### config.mk
export PLATFORM = ihp-sg13g2
export DESIGN_NAME = ex_stage
export DESIGN_NICKNAME = d
export VERILOG_FILES = /design/src/rtl/ex_pkg.sv /design/src/rtl/mul_seq.sv /design/src/rtl/ex_stage.sv
export SDC_FILE = /design/constraint.sdc
export NUM_CORES = 1
export LEC_CHECK = 0
export BUFFER_PORTS_ARGS = -buffer_cell sg13g2_buf_2
export CAP_MARGIN = 40
export CORE_UTILIZATION = 65
export CTS_CLUSTER_DIAMETER = 80
export DETAILED_ROUTE_END_ITERATION = 16
export GPL_TIMING_DRIVEN = 1
export HOLD_SLACK_MARGIN = 0.08
export PLACE_DENSITY = 0.8
export SETUP_SLACK_MARGIN = 0.2
export SLEW_MARGIN = 40
export SYNTH_ARGS = -nofsm -noshare
export SYNTH_HDL_FRONTEND = slang
export SYNTH_SLANG_ARGS = --single-unit
### constraint.sdc
create_clock -name clk_ex -period 5.3 [get_ports clk_ex]
set_input_delay 0.53 -clock clk_ex [delete_from_list [all_inputs] [get_ports clk_ex]]
set_output_delay 0.53 -clock clk_ex [all_outputs]
set_load 0.05 [all_outputs]
### src/rtl/ex_pkg.sv
// Shared constants and types for the execute stage.
// Holds the datapath and register-number widths, the opcode encodings,
// the FSM state encoding and the flag payload struct.
package ex_pkg;

  localparam int unsigned DW      = 16;               // datapath width
  localparam int unsigned RW      = 3;                // register-number width
  localparam int unsigned OPW     = 4;                // opcode width
  localparam int unsigned MUL_CYC = 16;               // multiply iterations, equals DW
  localparam int unsigned PW      = 2 * DW;           // full product width
  localparam int unsigned CNT_W   = $clog2(MUL_CYC);  // iteration counter width
  localparam int unsigned SHW     = $clog2(DW);       // shift-amount width

  localparam logic [OPW-1:0] OP_MOV = 4'd0;
  localparam logic [OPW-1:0] OP_ADD = 4'd1;
  localparam logic [OPW-1:0] OP_SUB = 4'd2;
  localparam logic [OPW-1:0] OP_AND = 4'd3;
  localparam logic [OPW-1:0] OP_OR  = 4'd4;
  localparam logic [OPW-1:0] OP_XOR = 4'd5;
  localparam logic [OPW-1:0] OP_NOT = 4'd6;
  localparam logic [OPW-1:0] OP_SLL = 4'd7;
  localparam logic [OPW-1:0] OP_SRL = 4'd8;
  localparam logic [OPW-1:0] OP_SRA = 4'd9;
  localparam logic [OPW-1:0] OP_MUL = 4'd10;

  typedef enum logic {
    ST_IDLE = 1'b0,
    ST_MUL  = 1'b1
  } state_t;

  // Flag payload travelling with each result to write-back.
  typedef struct packed {
    logic z;
    logic c;
    logic n;
  } flags_t;

endpackage

### src/rtl/mul_seq.sv
// Sequential shift-add multiplier, one partial product per clock.
// Ports:
//   clk, rst_n : clock and synchronous active-low reset
//   start      : load operands a/b and begin a multiply
//   a, b       : multiplicand and multiplier
//   busy       : a multiply is in progress (registered)
//   done       : current edge performs the final iteration
//   product    : accumulator value after the current iteration
// done and product are combinational so the owner can capture the final
// product on the same edge that the last iteration happens.
module mul_seq
  import ex_pkg::*;
(
  input  logic          clk,
  input  logic          rst_n,
  input  logic          start,
  input  logic [DW-1:0] a,
  input  logic [DW-1:0] b,
  output logic          busy,
  output logic          done,
  output logic [PW-1:0] product
);

  logic [PW-1:0]    mcand;
  logic [PW-1:0]    acc;
  logic [DW-1:0]    mplr;
  logic [CNT_W-1:0] cnt;

  // Accumulator after adding this iteration's partial product.
  assign product = acc + (mplr[0] ? mcand : '0);
  assign done    = busy && (cnt == CNT_W'(MUL_CYC - 1));

  // Operand load and per-iteration shift/accumulate.
  always_ff @(posedge clk) begin
    if (!rst_n) begin
      mcand <= '0;
      acc   <= '0;
      mplr  <= '0;
      cnt   <= '0;
      busy  <= 1'b0;
    end else if (start) begin
      mcand <= {{(PW - DW){1'b0}}, a};
      mplr  <= b;
      acc   <= '0;
      cnt   <= '0;
      busy  <= 1'b1;
    end else if (busy) begin
      acc   <= product;
      mcand <= mcand << 1;
      mplr  <= mplr >> 1;
      cnt   <= cnt + 1'b1;
      if (done) begin
        busy <= 1'b0;
      end
    end
  end

endmodule

### src/rtl/ex_stage.sv
// Execute stage: single-cycle ALU plus a 16-cycle sequential multiply.
// Ports:
//   clk_ex, rst_n      : stage clock, synchronous active-low reset
//   valid_in/ready_out : input handshake; ready_out is high only in IDLE
//   op_in, n_reg_in    : opcode and destination register number
//   a_in, b_in         : operands
//   valid_out          : one-cycle result-valid pulse
//   n_reg_out          : destination register of the result
//   result_out         : result value
//   flag_z/c/n         : zero, carry/borrow/overflow, negative flags
// All outputs except ready_out are registered and hold between results.
module ex_stage
  import ex_pkg::*;
(
  input  logic           clk_ex,
  input  logic           rst_n,
  input  logic           valid_in,
  output logic           ready_out,
  input  logic [OPW-1:0] op_in,
  input  logic [RW-1:0]  n_reg_in,
  input  logic [DW-1:0]  a_in,
  input  logic [DW-1:0]  b_in,
  output logic           valid_out,
  output logic [RW-1:0]  n_reg_out,
  output logic [DW-1:0]  result_out,
  output logic           flag_z,
  output logic           flag_c,
  output logic           flag_n
);

  state_t        state;
  state_t        state_d;
  logic          accept;

  logic [DW:0]   alu_wide;
  logic          alu_legal;

  logic          mul_start;
  logic          mul_busy;
  logic          mul_done;
  logic [PW-1:0] mul_product;

  logic [RW-1:0] n_reg_lat;
  logic [RW-1:0] n_reg_lat_d;

  logic          valid_d;
  logic [RW-1:0] n_reg_d;
  logic [DW-1:0] result_d;
  flags_t        flags_q;
  flags_t        flags_d;

  mul_seq u_mul (
    .clk     (clk_ex),
    .rst_n   (rst_n),
    .start   (mul_start),
    .a       (a_in),
    .b       (b_in),
    .busy    (mul_busy),
    .done    (mul_done),
    .product (mul_product)
  );

  assign ready_out = (state == ST_IDLE) && !mul_busy;
  assign accept    = valid_in && ready_out;

  assign flag_z = flags_q.z;
  assign flag_c = flags_q.c;
  assign flag_n = flags_q.n;

  // Single-cycle ALU; bit DW carries ADD carry-out / SUB borrow.
  always_comb begin
    alu_wide  = '0;
    alu_legal = 1'b1;
    case (op_in)
      OP_MOV:  alu_wide = {1'b0, b_in};
      OP_ADD:  alu_wide = {1'b0, a_in} + {1'b0, b_in};
      OP_SUB:  alu_wide = {1'b0, a_in} - {1'b0, b_in};
      OP_AND:  alu_wide = {1'b0, a_in & b_in};
      OP_OR:   alu_wide = {1'b0, a_in | b_in};
      OP_XOR:  alu_wide = {1'b0, a_in ^ b_in};
      OP_NOT:  alu_wide = {1'b0, ~a_in};
      OP_SLL:  alu_wide = {1'b0, a_in << b_in[SHW-1:0]};
      OP_SRL:  alu_wide = {1'b0, a_in >> b_in[SHW-1:0]};
      OP_SRA:  alu_wide = {1'b0, DW'($signed(a_in) >>> b_in[SHW-1:0])};
      default: alu_legal = 1'b0;
    endcase
  end

  // Next-state and next-output logic.
  always_comb begin
    state_d     = state;
    mul_start   = 1'b0;
    n_reg_lat_d = n_reg_lat;
    valid_d     = 1'b0;
    n_reg_d     = n_reg_out;
    result_d    = result_out;
    flags_d     = flags_q;
    case (state)
      ST_IDLE: begin
        if (accept) begin
          if (op_in == OP_MUL) begin
            mul_start   = 1'b1;
            n_reg_lat_d = n_reg_in;
            state_d     = ST_MUL;
          end else begin
            valid_d = 1'b1;
            n_reg_d = n_reg_in;
            if (alu_legal) begin
              result_d  = alu_wide[DW-1:0];
              flags_d.z = (alu_wide[DW-1:0] == '0);
              flags_d.c = alu_wide[DW];
              flags_d.n = alu_wide[DW-1];
            end else begin
              // Illegal opcode: zero result, flags untouched.
              result_d = '0;
            end
          end
        end
      end
      ST_MUL: begin
        if (mul_done) begin
          valid_d   = 1'b1;
          n_reg_d   = n_reg_lat;
          result_d  = mul_product[DW-1:0];
          flags_d.z = (mul_product[DW-1:0] == '0);
          flags_d.c = |mul_product[PW-1:DW];
          flags_d.n = mul_product[DW-1];
          state_d   = ST_IDLE;
        end
      end
      default: state_d = ST_IDLE;
    endcase
  end

  // State and output registers.
  always_ff @(posedge clk_ex) begin
    if (!rst_n) begin
      state      <= ST_IDLE;
      n_reg_lat  <= '0;
      valid_out  <= 1'b0;
      n_reg_out  <= '0;
      result_out <= '0;
      flags_q    <= '0;
    end else begin
      state      <= state_d;
      n_reg_lat  <= n_reg_lat_d;
      valid_out  <= valid_d;
      n_reg_out  <= n_reg_d;
      result_out <= result_d;
      flags_q    <= flags_d;
    end
  end

endmodule

# Word-level counts from Yosys, hierarchy flattened
# Index checks and enable logic that the tools add are counted.
# W data, S select, Z words.
op_classes:
  n_addsub: 4
  n_eq_ne: 15
  muxes: 32
  n_shift: 3
  n_bitwise: 6
  n_reduce_logical: 14
ops:
  columns: ["operator", "count"]
  rows:
  - ["$pmux W17 S10", 1]
  - ["$mux W16", 8]
  - ["$add A32 B32 Y32", 1]
  - ["$logic_not A16 Y1", 2]
  - ["$mux W32", 1]
  - ["$pmux W16 S2", 1]
  - ["$mux W3", 7]
  - ["$add A16 B16 Y17", 1]
  - ["$sub A16 B16 Y17", 1]
  - ["$and A16 B16 Y16", 1]
  - ["$eq A4 B3 Y1 const B", 4]
  - ["$eq A4 B4 Y1 const B", 4]
  - ["$not A16 Y16", 1]
  - ["$or A16 B16 Y16", 1]
  - ["$reduce_or A16 Y1", 1]
  - ["$shl A16 B4 Y16", 1]
  - ["$shr A16 B4 Y16", 1]
  - ["$sshr A16 B4 Y16", 1]
  - ["$xor A16 B16 Y16", 1]
  - ["$pmux W3 S2", 2]
  - ["$mux W1", 10]
  - ["$reduce_or A10 Y1", 1]
  - ["$eq A4 B2 Y1 const B", 2]
  - ["$ne A2 B2 Y1 const B", 3]
  - ["12 further kinds", 17]
word_totals:
  elab_cells: 88
  regBits: 112
  inputBits: 42
  out_inout_bits: 24

# Longest topological paths before layout
# Gate-level depths: netlist of the first run.
logic_depth:
  ltp_word: 7
  mapped_depth: 19
  ltp_nobuf: 14

# Hierarchy
# Synthesis of the first run repeated with hierarchy kept, for this count alone.
unflattened:
  cells_unflattened: 1790
  area_unflattened_um2: 22478.5
modules_own_cells:
  columns: ["mod", "seq_area_each_um2", "instances", "cells_each", "area_per_inst_um2"]
  rows:
  - ["mul_seq", 4164.0, 1, 884, 11698.5]
  - ["ex_stage", 1322.7, 1, 906, 10780.0]

# Least setup slack after synthesis of the first run
# No wires, ideal clock.
synth_path:
  path_type: "input port to flip-flop"
  start: "in op_in[1]"
  end: "reg flags_q (netlist bit flag_c)"
  path_stages: 17
  arrival_time_ps: 2494
  required_time_ps: 5177
  path_slack_ps: 2682
  path_buffers: 3
  setup_ps: 123
  path_cell_list: "buf_16 > nor2b_2 > buf_8 > a21oi_1 > or4_1 > a221oi_1 > nand2b_2 > nand3_1 > a221oi_1 > buf_8 > nor4_2 > or4_1 > a21oi_2 > a21o_1 > and4_1 > o21ai_1 > a21oi_1"
synth_via:
  elab_chain_cells: 6
  elab_cells_between_ends: 21
  cone_classes: "eq/ne: 12; mux: 6; reduce/logical: 3"
synth_lines:
  columns: ["element", "line", "text"]
  rows:
  - ["start: declaration", "ex_stage.sv:19", "input logic [OPW-1:0] op_in,"]
  - ["$eq A4 B4 Y1, or another cell as far along", "ex_stage.sv:74", "case (op_in)"]
  - ["$pmux W17 S10", "ex_stage.sv:74", null]
  - ["$mux W3", "ex_stage.sv:108", "if (alu_legal) begin"]
  - ["$mux W3", "ex_stage.sv:101", "if (op_in == OP_MUL) begin"]
  - ["$mux W3", "ex_stage.sv:100", "if (accept) begin"]
  - ["$pmux W3 S2", "ex_stage.sv:98", "case (state)"]
  - ["end signal: assignment", "ex_stage.sv:150", "flags_q <= flags_d;"]
  - ["end: declaration", "ex_stage.sv:49", "flags_t flags_q;"]
# Several ways; a longest one is shown, not always the timed one. The select of a mux whose other input is x is not followed.
# A chain may end at the register's enable or synchronous reset.

# Worst setup path after layout of the first run
layout_path:
  start: "in op_in[0]"
  end: "reg flags_q (netlist bit flag_n)"
# The elaborated chain is that of the path after synthesis.

==> impl_metrics.tcl, run 1 <==
set metrics [dict create \
    outcome "finished, violations left" \
    violations "max-fanout violations" \
    hold_path_class "register to register" \
    path_class "input pin to register" \
    layout_setup_ws_ns 2.17 \
    fmax_ghz 0.319 \
    syn_to_final_growth_pct 5.62 \
    multiInputGateArea_mm2 0.0140 \
    wl_per_cell_um 25.9 \
    ant_nets 0 \
    fillers 1757 \
    end_kind "register" \
    cts_tree "done" \
    synth_most_common_cell "nor2_1" \
    max_cap_violations 0 \
    root_buffer "buf_8" \
    dr_total_vias 13100 \
    gp_congestion 0.587 \
    dpl_cell_area_mm2 0.0225 \
    synth_area_per_cell_um2 12.1 \
    final_min_period_over_clock_period 0.591 \
    path_clk_slew_ns 0.03 \
    gr-usage-metal2 0.366 \
    cp_max_fo 8 \
    critical_path.max_stage_delay_ns 0.47 \
    power.static_leakage_nw 720 \
    io_buffers 65 \
    finalHoldViolations 0 \
    grt_pass1_vias 12000 \
    internal_power_w 0.00174 \
    taps 0 \
    drv_fanout 1 \
    grt_util_metal4 0.0154 \
    cp.required_ns 5.48 \
    synthesis.area_mm2 0.0220 \
    synthTopCellsByCount "nor2_1, o21ai_1, a21oi_1" \
    min_period_ns 3.13 \
    p_clk_frac 0.314 \
    combPwrFrac 0.160 \
    initial_utilization 0.660 \
    htreeDepth 4 \
    max_slew_margin 0.805 \
    skew_ns 0.0295 \
    antenna_cells 0 \
    cts_setup_buffers 0 \
    drc 0 \
    ir_drop_uv 2490 \
    p_sw_frac 0.219 \
    dp_hpwl_um 40500 \
    cp_cell_sequence "buf_2 > nor2b_2 > buf_1 > and2_1 > nor2_1 > a221oi_1 > nand2b_2 > nand3_1 > a221oi_1 > nor4_2 > or4_1 > a21oi_2 > xor2_1 > o21ai_1 > o21ai_1 > a21oi_1" \
    fin_setup_tns_ns 0 \
    numCtsBuffers 17 \
    synth.top_cell.area_share 0.250 \
    powerDensity_mw_per_mm2 96.2 \
    yosys.area.top_type "dfrbpq_1" \
    slowest_stage "a221oi_1" \
    power.switching_w 0.000490 \
    critPathLaunchType "input pin" \
    synth_warnings 1 \
    grt_use_metal3 0.190 \
    cts.repair.resized 0 \
    cp.arrival_ns 3.31 \
    cp_num_buf_inv 2 \
    drtPass1Iterations 5 \
    drive_above_1_share 0.0509 \
    power_w 0.00223 \
    die_w_um 219 \
    hold_buffers 0 \
    cp_top_family "compound AO/OA/AOI/OAI gates" \
    clock_latency_ns 0.32 \
    setup_viol 0 \
    drv_slew 0 \
    worst_slew_pin_slew_ns 0.489 \
    synth_area_leaders "dfrbpq_1, o21ai_1, a21oi_1, nor2_1, buf_1" \
    fp.dieH_um 219 \
    grt_setup_unrepaired "no" \
    fin_area_mm2 0.0232 \
    syn_inst 1816 \
    boundaryPins 66 \
    ys_seq_area_frac 0.250 \
    antenna_found_initial 0 \
    finalWirelength_um 50300 \
    utilization 0.698 \
    num_rows 48 \
    fin_nets 1989 \
    seq_power_share 0.526 \
    grt-busiest-layer "Metal2" \
    synth-seq-cells 112 \
    clock_path_buffers 2 \
    via_per_inst 6.74 \
    synth_cell_types 41 \
    overflow 0 \
    drt-initial-drc-count 1160 \
    synth-main-ff-cell "dfrbpq_1" \
    seq_area_mm2 0.00549 \
    track_usage 0.138 \
    dieArea_mm2 0.0479 \
    place_ws_ns 1.94 \
    clock_sinks 112 \
    grt_max_degree 17 \
    grt_pass1_wl_um 78500 \
    core_area_mm2 0.0333 \
]
power groups by stage:
stage / clock (W) / combinational [W] / sequential (W)
floorplan: 0 / 0.000255 / 0.00120
global placement: 0 / 0.000341 / 0.00119
detailed placement: 0 / 0.000347 / 0.00119
CTS: 0.000716 / 0.000348 / 0.00117
global route: 0.000748 / 0.000388 / 0.00117
finish: 0.000700 / 0.000358 / 0.00117
worst min-delay path: stages (launching register included):
cell and delay (ns):
dfrbpq_1 0.18, nand2_1 0.03, a21oi_1 0.05
routing by layer:
metal   vias up  wire [um]
Metal5        -         60
Metal2     5891      24700
Metal1     6393          -
Metal3      797      19900
Metal4       21       5630
final timing paths:
kind                                                    to  depth (start not counted)                       start  slack, ns
worst max register to register         flag_c$_SDFFE_PN0P_                         17  u_mul.mplr[0]$_SDFFE_PN0P_       2.19
worst max-delay path                   flag_n$_SDFFE_PN0P_                         16                    op_in[0]       2.17
worst min-delay path            u_mul.mplr[1]$_SDFFE_PN0P_                          2  u_mul.mplr[1]$_SDFFE_PN0P_       0.30
worst min register to register  u_mul.mplr[1]$_SDFFE_PN0P_                          2  u_mul.mplr[1]$_SDFFE_PN0P_       0.30
metrics by stage:
step / hold slack (ns) / instances
after detailed placement: 0.291 / 1928
after global placement: 0.286 / 1928
after CTS: 0.301 / 1945
final: 0.299 / 1945
after global routing: 0.320 / 1945
after floorplan: 0.278 / 1927
state kept, by name, indices dropped and copies added, names as in the netlist:
signal	flops
n_reg_out	3
valid_out	1
u_mul.mcand	32
state	1
u_mul.busy	1
flag_z	1
result_out	16
u_mul.mplr	16
u_mul.acc	32
flag_n	1
n_reg_lat	3
flag_c	1
u_mul.cnt	4
cell families (layout without fill, tap and decap cells):
logic type             count (synthesis)  after routing  synth area share
buffers and inverters                298            316             0.114
AND/OR/NAND/NOR                      725            725             0.282
flip-flops                           112            112             0.250
AO/OA/AOI/OAI                        509            509             0.230
other                                  1            112          0.000330
XOR/XNOR                             131            131            0.0866
multiplexers                          40             40            0.0376
cell usage in the layout, fill, tap and decap left out, types with 34 or more instances in the layout:
cell	synthesis	routed
nand3_1	69	69
xor2_1	57	57
nor2_1	208	208
inv_1	58	58
o21ai_1	188	188
xnor2_1	74	74
dfrbpq_1	112	112
a22oi_1	91	91
nor2b_1	76	76
nor3_1	38	38
a221oi_1	34	34
a21oi_1	175	175
nand2_1	155	155
mux2_1	35	35
and2_1	53	53
tiehi	1	112
buf_1	165	174
buf_2	46	65
final cells by class:
cell class                 count  share of cell area
tie                          112              0.0350
inverter                      60              0.0142
clock buffer                  17              0.0323
multi-input combinational   1405               0.602
sequential                   112               0.236
timing repair buffer         239              0.0798
Note: power is estimated with default switching activity, not from simulation.
==> run 2, diff against run 1 <==
- CORE_UTILIZATION: 65 -> 64
- PLACE_DENSITY: 0.8 -> 0.79
- clock period: 5.3 -> 2.92 ns (I/O delays scaled with it)
==> run 2 against run 1 <==
Compared with the run above:
- the flow still finishes with violations (max-fanout violations)
- combinational power increased by 85%
- global-route usage increased by 0.41 points
- flip-flop and latch count unchanged
- cell count grew 2.3%
- register-to-register slack got worse by 1.8 ns
- critical path type unchanged
- critical endpoint is now result_out[15]$_SDFFE_PN0P_
- largest power group unchanged
==> impl_metrics.tcl, run 2 (synthesized netlist as in run 1, its figures left out) <==
set metrics [dict create \
    outcome "finished, violations left" \
    violations "max-fanout violations" \
    finalWirelength_um 51900 \
    numCtsBuffers 17 \
    die_w_um 220 \
    slowest_stage "or4_1" \
    finalHoldViolations 0 \
    grt_pass1_wl_um 81600 \
    gp_congestion 0.578 \
    track_usage 0.142 \
    grt_setup_unrepaired "yes" \
    drc 0 \
    grt_max_degree 17 \
    cp_max_fo 8 \
    cts_tree "done" \
    overflow 0 \
    clock_sinks 112 \
    cp.arrival_ns 2.71 \
    hold_path_class "input pin to register" \
    fmax_ghz 0.394 \
    via_per_inst 6.76 \
    fin_nets 2033 \
    antenna_cells 0 \
    wl_per_cell_um 26.1 \
    power.static_leakage_nw 709 \
    min_period_ns 2.54 \
    drtPass1Iterations 5 \
    ant_nets 0 \
    powerDensity_mw_per_mm2 172 \
    dr_wl_metal3_um 20300 \
    core_area_mm2 0.0335 \
    drv_fanout 1 \
    fin_setup_tns_ns 0 \
    drv_slew 0 \
    critPathLaunchType "input pin" \
    max_cap_violations 0 \
    drt-initial-drc-count 1200 \
    path_clk_slew_ns 0.03 \
    final_cell_mix "nor2_1, buf_1, o21ai_1, a21oi_1, nand2_1" \
    final_min_period_over_clock_period 0.869 \
    ir_drop_uv 14400 \
    multiInputGateArea_mm2 0.0140 \
    cp_num_buf_inv 3 \
    fillers 1779 \
    dp_hpwl_um 42100 \
    worst_slew_pin_slew_ns 0.566 \
    highest_layer "Metal5" \
    taps 0 \
    dr_total_vias 13400 \
    htreeDepth 4 \
    drive_above_1_share 0.0684 \
    antenna_found_initial 0 \
    io_buffers 65 \
    wl_metal2_um 25000 \
    reg.largest.list "u_mul.acc (32), u_mul.mcand (32)" \
    power_w 0.00406 \
    max_slew_margin 0.774 \
    path_class "input pin to register" \
    fp.dieH_um 220 \
    dieArea_mm2 0.0485 \
    clock_latency_ns 0.31 \
    root_buffer "buf_8" \
    num_rows 48 \
    boundaryPins 66 \
    skew_ns 0.0192 \
    setup_viol 0 \
    cp_top_family "simple AND/OR/NAND/NOR gates" \
    cp.required_ns 3.09 \
    final_common_cell "nor2_1" \
    end_kind "register" \
    grt_pass1_vias 12400 \
    clock_path_buffers 2 \
    critical_path.max_stage_delay_ns 0.27 \
    syn_to_final_growth_pct 7.61 \
    wl_metal4_um 6530 \
    r2r_slack_ns 0.42 \
    initial_utilization 0.655 \
    seq_area_mm2 0.00550 \
    hold_buffers 0 \
    cp_cell_sequence "buf_2 > buf_2 > or4_1 > or3_1 > a21oi_1 > a21oi_1 > mux2_1 > or2_1 > a221oi_1 > buf_2 > nor4_2 > or4_1 > a21oi_2 > xor2_1 > o21ai_1 > o21ai_1 > a21oi_1" \
]
[run 2: cell types whose count changed in the layout (fill, tap and decap cells not counted), moves of 5 or more]
cell,before,now
buf_2,65,87
buf_1,174,194
dfrbpq_1,112,106
dfrbpq_2,0,6
a21oi_1,175,170
a21oi_2,3,8
[run 2: area by class of cell]
type,instances,share of cell area
repair buffers,283,0.0945
multi-input cells,1405,0.593
tie cells,112,0.0344
clock buffers,17,0.0317
flip-flops and latches,112,0.233
inverters,60,0.0140
[run 2: path summary, 6_finish.rpt]
check / startpoint / to / depth (start not counted)
setup / recovery: b_in[0] / result_out[15]$_SDFFE_PN0P_ / 17
hold / removal: n_reg_in[1] / n_reg_lat[1]$_SDFFE_PN0P_ / 3
setup reg to reg: u_mul.acc[13]$_SDFFE_PP0P_ / flag_c$_SDFFE_PN0P_ / 16
hold reg to reg: result_out[14]$_SDFFE_PN0P_ / result_out[14]$_SDFFE_PN0P_ / 2
[run 2: worst reg2reg max path: stages (launching register included)]
cell and delay, ns:
dfrbpq_1 0.24, buf_2 0.14, or2_1 0.14, a221oi_1 0.16, o21ai_1 0.07, a21o_1 0.13, a221oi_1 0.21, a21oi_2 0.13
a21oi_2 0.10, a22oi_1 0.12, o21ai_1 0.18, o21ai_1 0.10, or3_1 0.17, xor2_1 0.13, nor4_2 0.15, buf_2 0.12
a21oi_1 0.06
[run 2: what timing repair did]
item	in CTS	in global routing
resized for setup	1	18
setup buffers	2	13
pin swaps	2	20
setup endpoints to repair	1	4
[run 2: power by group]
part,switching [W],internal (W)
sequential,0.0000170,0.00212
combinational,0.000429,0.000232
clock,0.000447,0.000821
[run 2: through the flow]
step	hold slack [ns]	instance area, um^2	setup WS [ns]	util	std cells
floorplan	0.278	22800	0.540	-	1927
global placement	0.288	22700	0.214	0.677	1957
detailed placement	0.291	22700	0.112	0.677	1957
CTS	0.146	23500	0.259	0.700	1976
global route	0.134	23600	0.166	0.705	1989
finish	0.174	23600	0.383	0.705	1989
[run 2: per-layer routing]
layer,vias up,track usage
Metal1,6492,-
Metal2,6054,0.372
Metal3,869,0.195
Metal4,22,0.0214
Metal5,-,0
==> run 3, diff against run 2 <==
- CELL_PAD_IN_SITES_DETAIL_PLACEMENT: default -> 2
- CELL_PAD_IN_SITES_GLOBAL_PLACEMENT: default -> 2
- CORE_UTILIZATION: 64 -> 40
- SYNTH_HIERARCHICAL: default -> 1
==> run 3 against run 2 <==
Compared with the run above:
- the flow finishes with violations (max-fanout violations, negative setup slack)
- hold slack worse by 0.0027 ns
- flip-flop and latch count stayed put
- setup slack worse by 0.82 ns
- largest cell class unchanged
==> impl_metrics.tcl, run 3 <==
set metrics [dict create \
    track_usage 0.128 \
    grt-busiest-layer "Metal2" \
    outcome "finished, violations left" \
    hold_path_class "input pin to register" \
    max_cap_violations 0 \
    overflow 0 \
    synth-main-ff-cell "dfrbpq_1" \
    num_rows 62 \
    min_period_ns 3.36 \
    grt_setup_unrepaired "yes" \
    synth_area_per_cell_um2 12.6 \
    multiInputGateArea_mm2 0.0148 \
    synthesis.area_mm2 0.0225 \
    ir_drop_uv 5630 \
    wl_per_cell_um 36.5 \
    max_slew_margin 0.747 \
    dp_hpwl_um 57300 \
    gp_congestion 0.535 \
    synth_comb_area_leader "simple AND/OR/NAND/NOR gates" \
    drc 0 \
    ys_seq_area_frac 0.244 \
    drtPass1Iterations 5 \
    synthMuxAreaShare 0.0795 \
    clock_path_buffers 2 \
    synth_warnings 4 \
    synthTopCellsByCount "nand2_1, o21ai_1, a21oi_1" \
    finalHoldViolations 0 \
    root_buffer "buf_8" \
    violations "max-fanout violations, negative setup slack" \
    htreeDepth 4 \
    synth_cell_types 40 \
    drv_slew 0 \
    cp.arrival_ns 3.55 \
    path_class "register to register" \
    fin_nets 2133 \
    taps 0 \
    synth-seq-cells 112 \
    finalWirelength_um 76300 \
    fmax_ghz 0.298 \
    synth_most_common_cell "nand2_1" \
    final_min_period_over_clock_period 1.15 \
    drt-initial-drc-count 1133 \
    fillers 3894 \
    grt_pass1_vias 14400 \
    boundaryPins 66 \
    dr_total_vias 14400 \
    power.static_leakage_nw 1940 \
    grt_util_metal4 0.0115 \
    via_per_inst 6.91 \
    layout_setup_ws_ns -0.441 \
    initial_utilization 0.405 \
    grt_pass1_wl_um 110000 \
    syn_inst 1790 \
    dpl.cell_count 2018 \
    powerDensity_mw_per_mm2 169 \
    holdWs_ns 0.172 \
    numCtsBuffers 17 \
    reg.largest.list "u_mul/acc (32), u_mul/mcand (32)" \
    worst_slew_pin_slew_ns 0.634 \
    fin_cells 2089 \
    synth-xor-area-share 0.0788 \
    antenna_found_initial 0 \
    path_clk_slew_ns 0.03 \
    core_area_mm2 0.0555 \
    cp.required_ns 3.11 \
    fin_setup_tns_ns -1.00 \
    drv_fanout 1 \
    synth_simple_gate_area_share 0.292 \
    critPathLaunchType "register" \
    synth.top_cell.area_share 0.244 \
    synth-compound-area-share 0.201 \
    yosys.area.top_type "dfrbpq_1" \
    power_w 0.00428 \
    final_cell_mix "buf_1, nand2_1, o21ai_1, a21oi_1, nor2_1" \
    clock_sinks 112 \
    synth_area_leaders "dfrbpq_1, o21ai_1, nand2_1, a21oi_1, xnor2_1" \
    grt_max_degree 17 \
    syn_to_final_growth_pct 13.0 \
    gr-usage-metal2 0.335 \
    fp.dieH_um 272 \
    ant_nets 0 \
    skew_ns 0.00665 \
    antenna_cells 0 \
    die_w_um 272 \
    cp_max_fo 6 \
    clock_latency_ns 0.31 \
    seq_area_mm2 0.00552 \
    grt_use_metal3 0.182 \
    drive_above_1_share 0.0900 \
    io_buffers 65 \
    setup_viol 3 \
    final_common_cell "buf_1" \
    end_kind "register" \
    cts_tree "done" \
    dieArea_mm2 0.0740 \
]
-- run 3: where the power goes --
part,internal (W),switching [W]
Sequential,0.00212,0.0000162
Combinational,0.000287,0.000528
Clock,0.000822,0.000509
-- run 3: logic make-up after synthesis --
| logic type | after synthesis |
|---|---|
| AO/OA/AOI/OAI | 446 |
| XOR/XNOR | 122 |
| buffers and inverters | 279 |
| flip-flops | 112 |
| multiplexers | 71 |
| other | 2 |
| AND/OR/NAND/NOR | 758 |
-- run 3: cell type report --
cell class | instances | share of cell area
Inverter | 70 | 0.0155
Timing Repair Buffer | 381 | 0.122
Clock buffer | 17 | 0.0295
Sequential cell | 112 | 0.217
Tie cell | 112 | 0.0320
Multi-Input combinational cell | 1397 | 0.583
-- run 3: metrics by stage --
step | area (um^2) | setup slack (ns) | utilization
after floorplan | 23300 | 0.394 | -
after global placement | 23900 | 0.0381 | 0.431
after global routing | 25400 | -0.676 | 0.458
after detailed placement | 23900 | -0.122 | 0.431
final | 25400 | -0.441 | 0.458
after CTS | 25100 | -0.00748 | 0.452
-- run 3: final timing paths --
| path | endpoint | from | depth (start not counted) | slack [ns] |
|---|---|---|---|---|
| setup / recovery | u_mul/acc[29]$_SDFFE_PP0P_ | u_mul/mplr[0]$_SDFFE_PN0P_ | 27 | -0.44 |
| hold / removal | n_reg_lat[0]$_SDFFE_PN0P_ | n_reg_in[0] | 3 | 0.17 |
| setup reg to reg | u_mul/acc[29]$_SDFFE_PP0P_ | u_mul/mplr[0]$_SDFFE_PN0P_ | 27 | -0.44 |
| hold reg to reg | result_out[2]$_SDFFE_PN0P_ | result_out[2]$_SDFFE_PN0P_ | 2 | 0.30 |
-- run 3: critical path, cell delays in order (launching register included) --
cell and delay (ns):
dfrbpq_2 0.26, buf_1 0.11, o21ai_1 0.08, and3_1 0.13, nor4_2 0.12, nor3_2 0.09, a22oi_1 0.17, a22oi_1 0.20
o21ai_1 0.21, nand4_1 0.15, a221oi_1 0.20, buf_1 0.13, a221oi_1 0.06, nand3b_1 0.16, xor2_1 0.16, buf_1 0.12
buf_1 0.08, buf_1 0.09, buf_1 0.07, buf_1 0.06, buf_2 0.07, buf_1 0.06, buf_1 0.07, buf_1 0.07
buf_1 0.07, buf_2 0.08, a21o_1 0.10, a21oi_1 0.06
-- run 3: timing repair --
action / 4_1_cts / 5_1_grt
hold buffers: 0 / 0
gates resized for setup: 42 / 30
setup endpoints to repair: 2 / 9
setup buffers: 26 / 28
pin swaps: 35 / 40
-- run 3: routing by layer --
layer	vias to the layer above	wire length, um
Metal5	-	96
Metal4	12	5060
Metal3	566	30200
Metal2	7076	41000
Metal1	6774	-
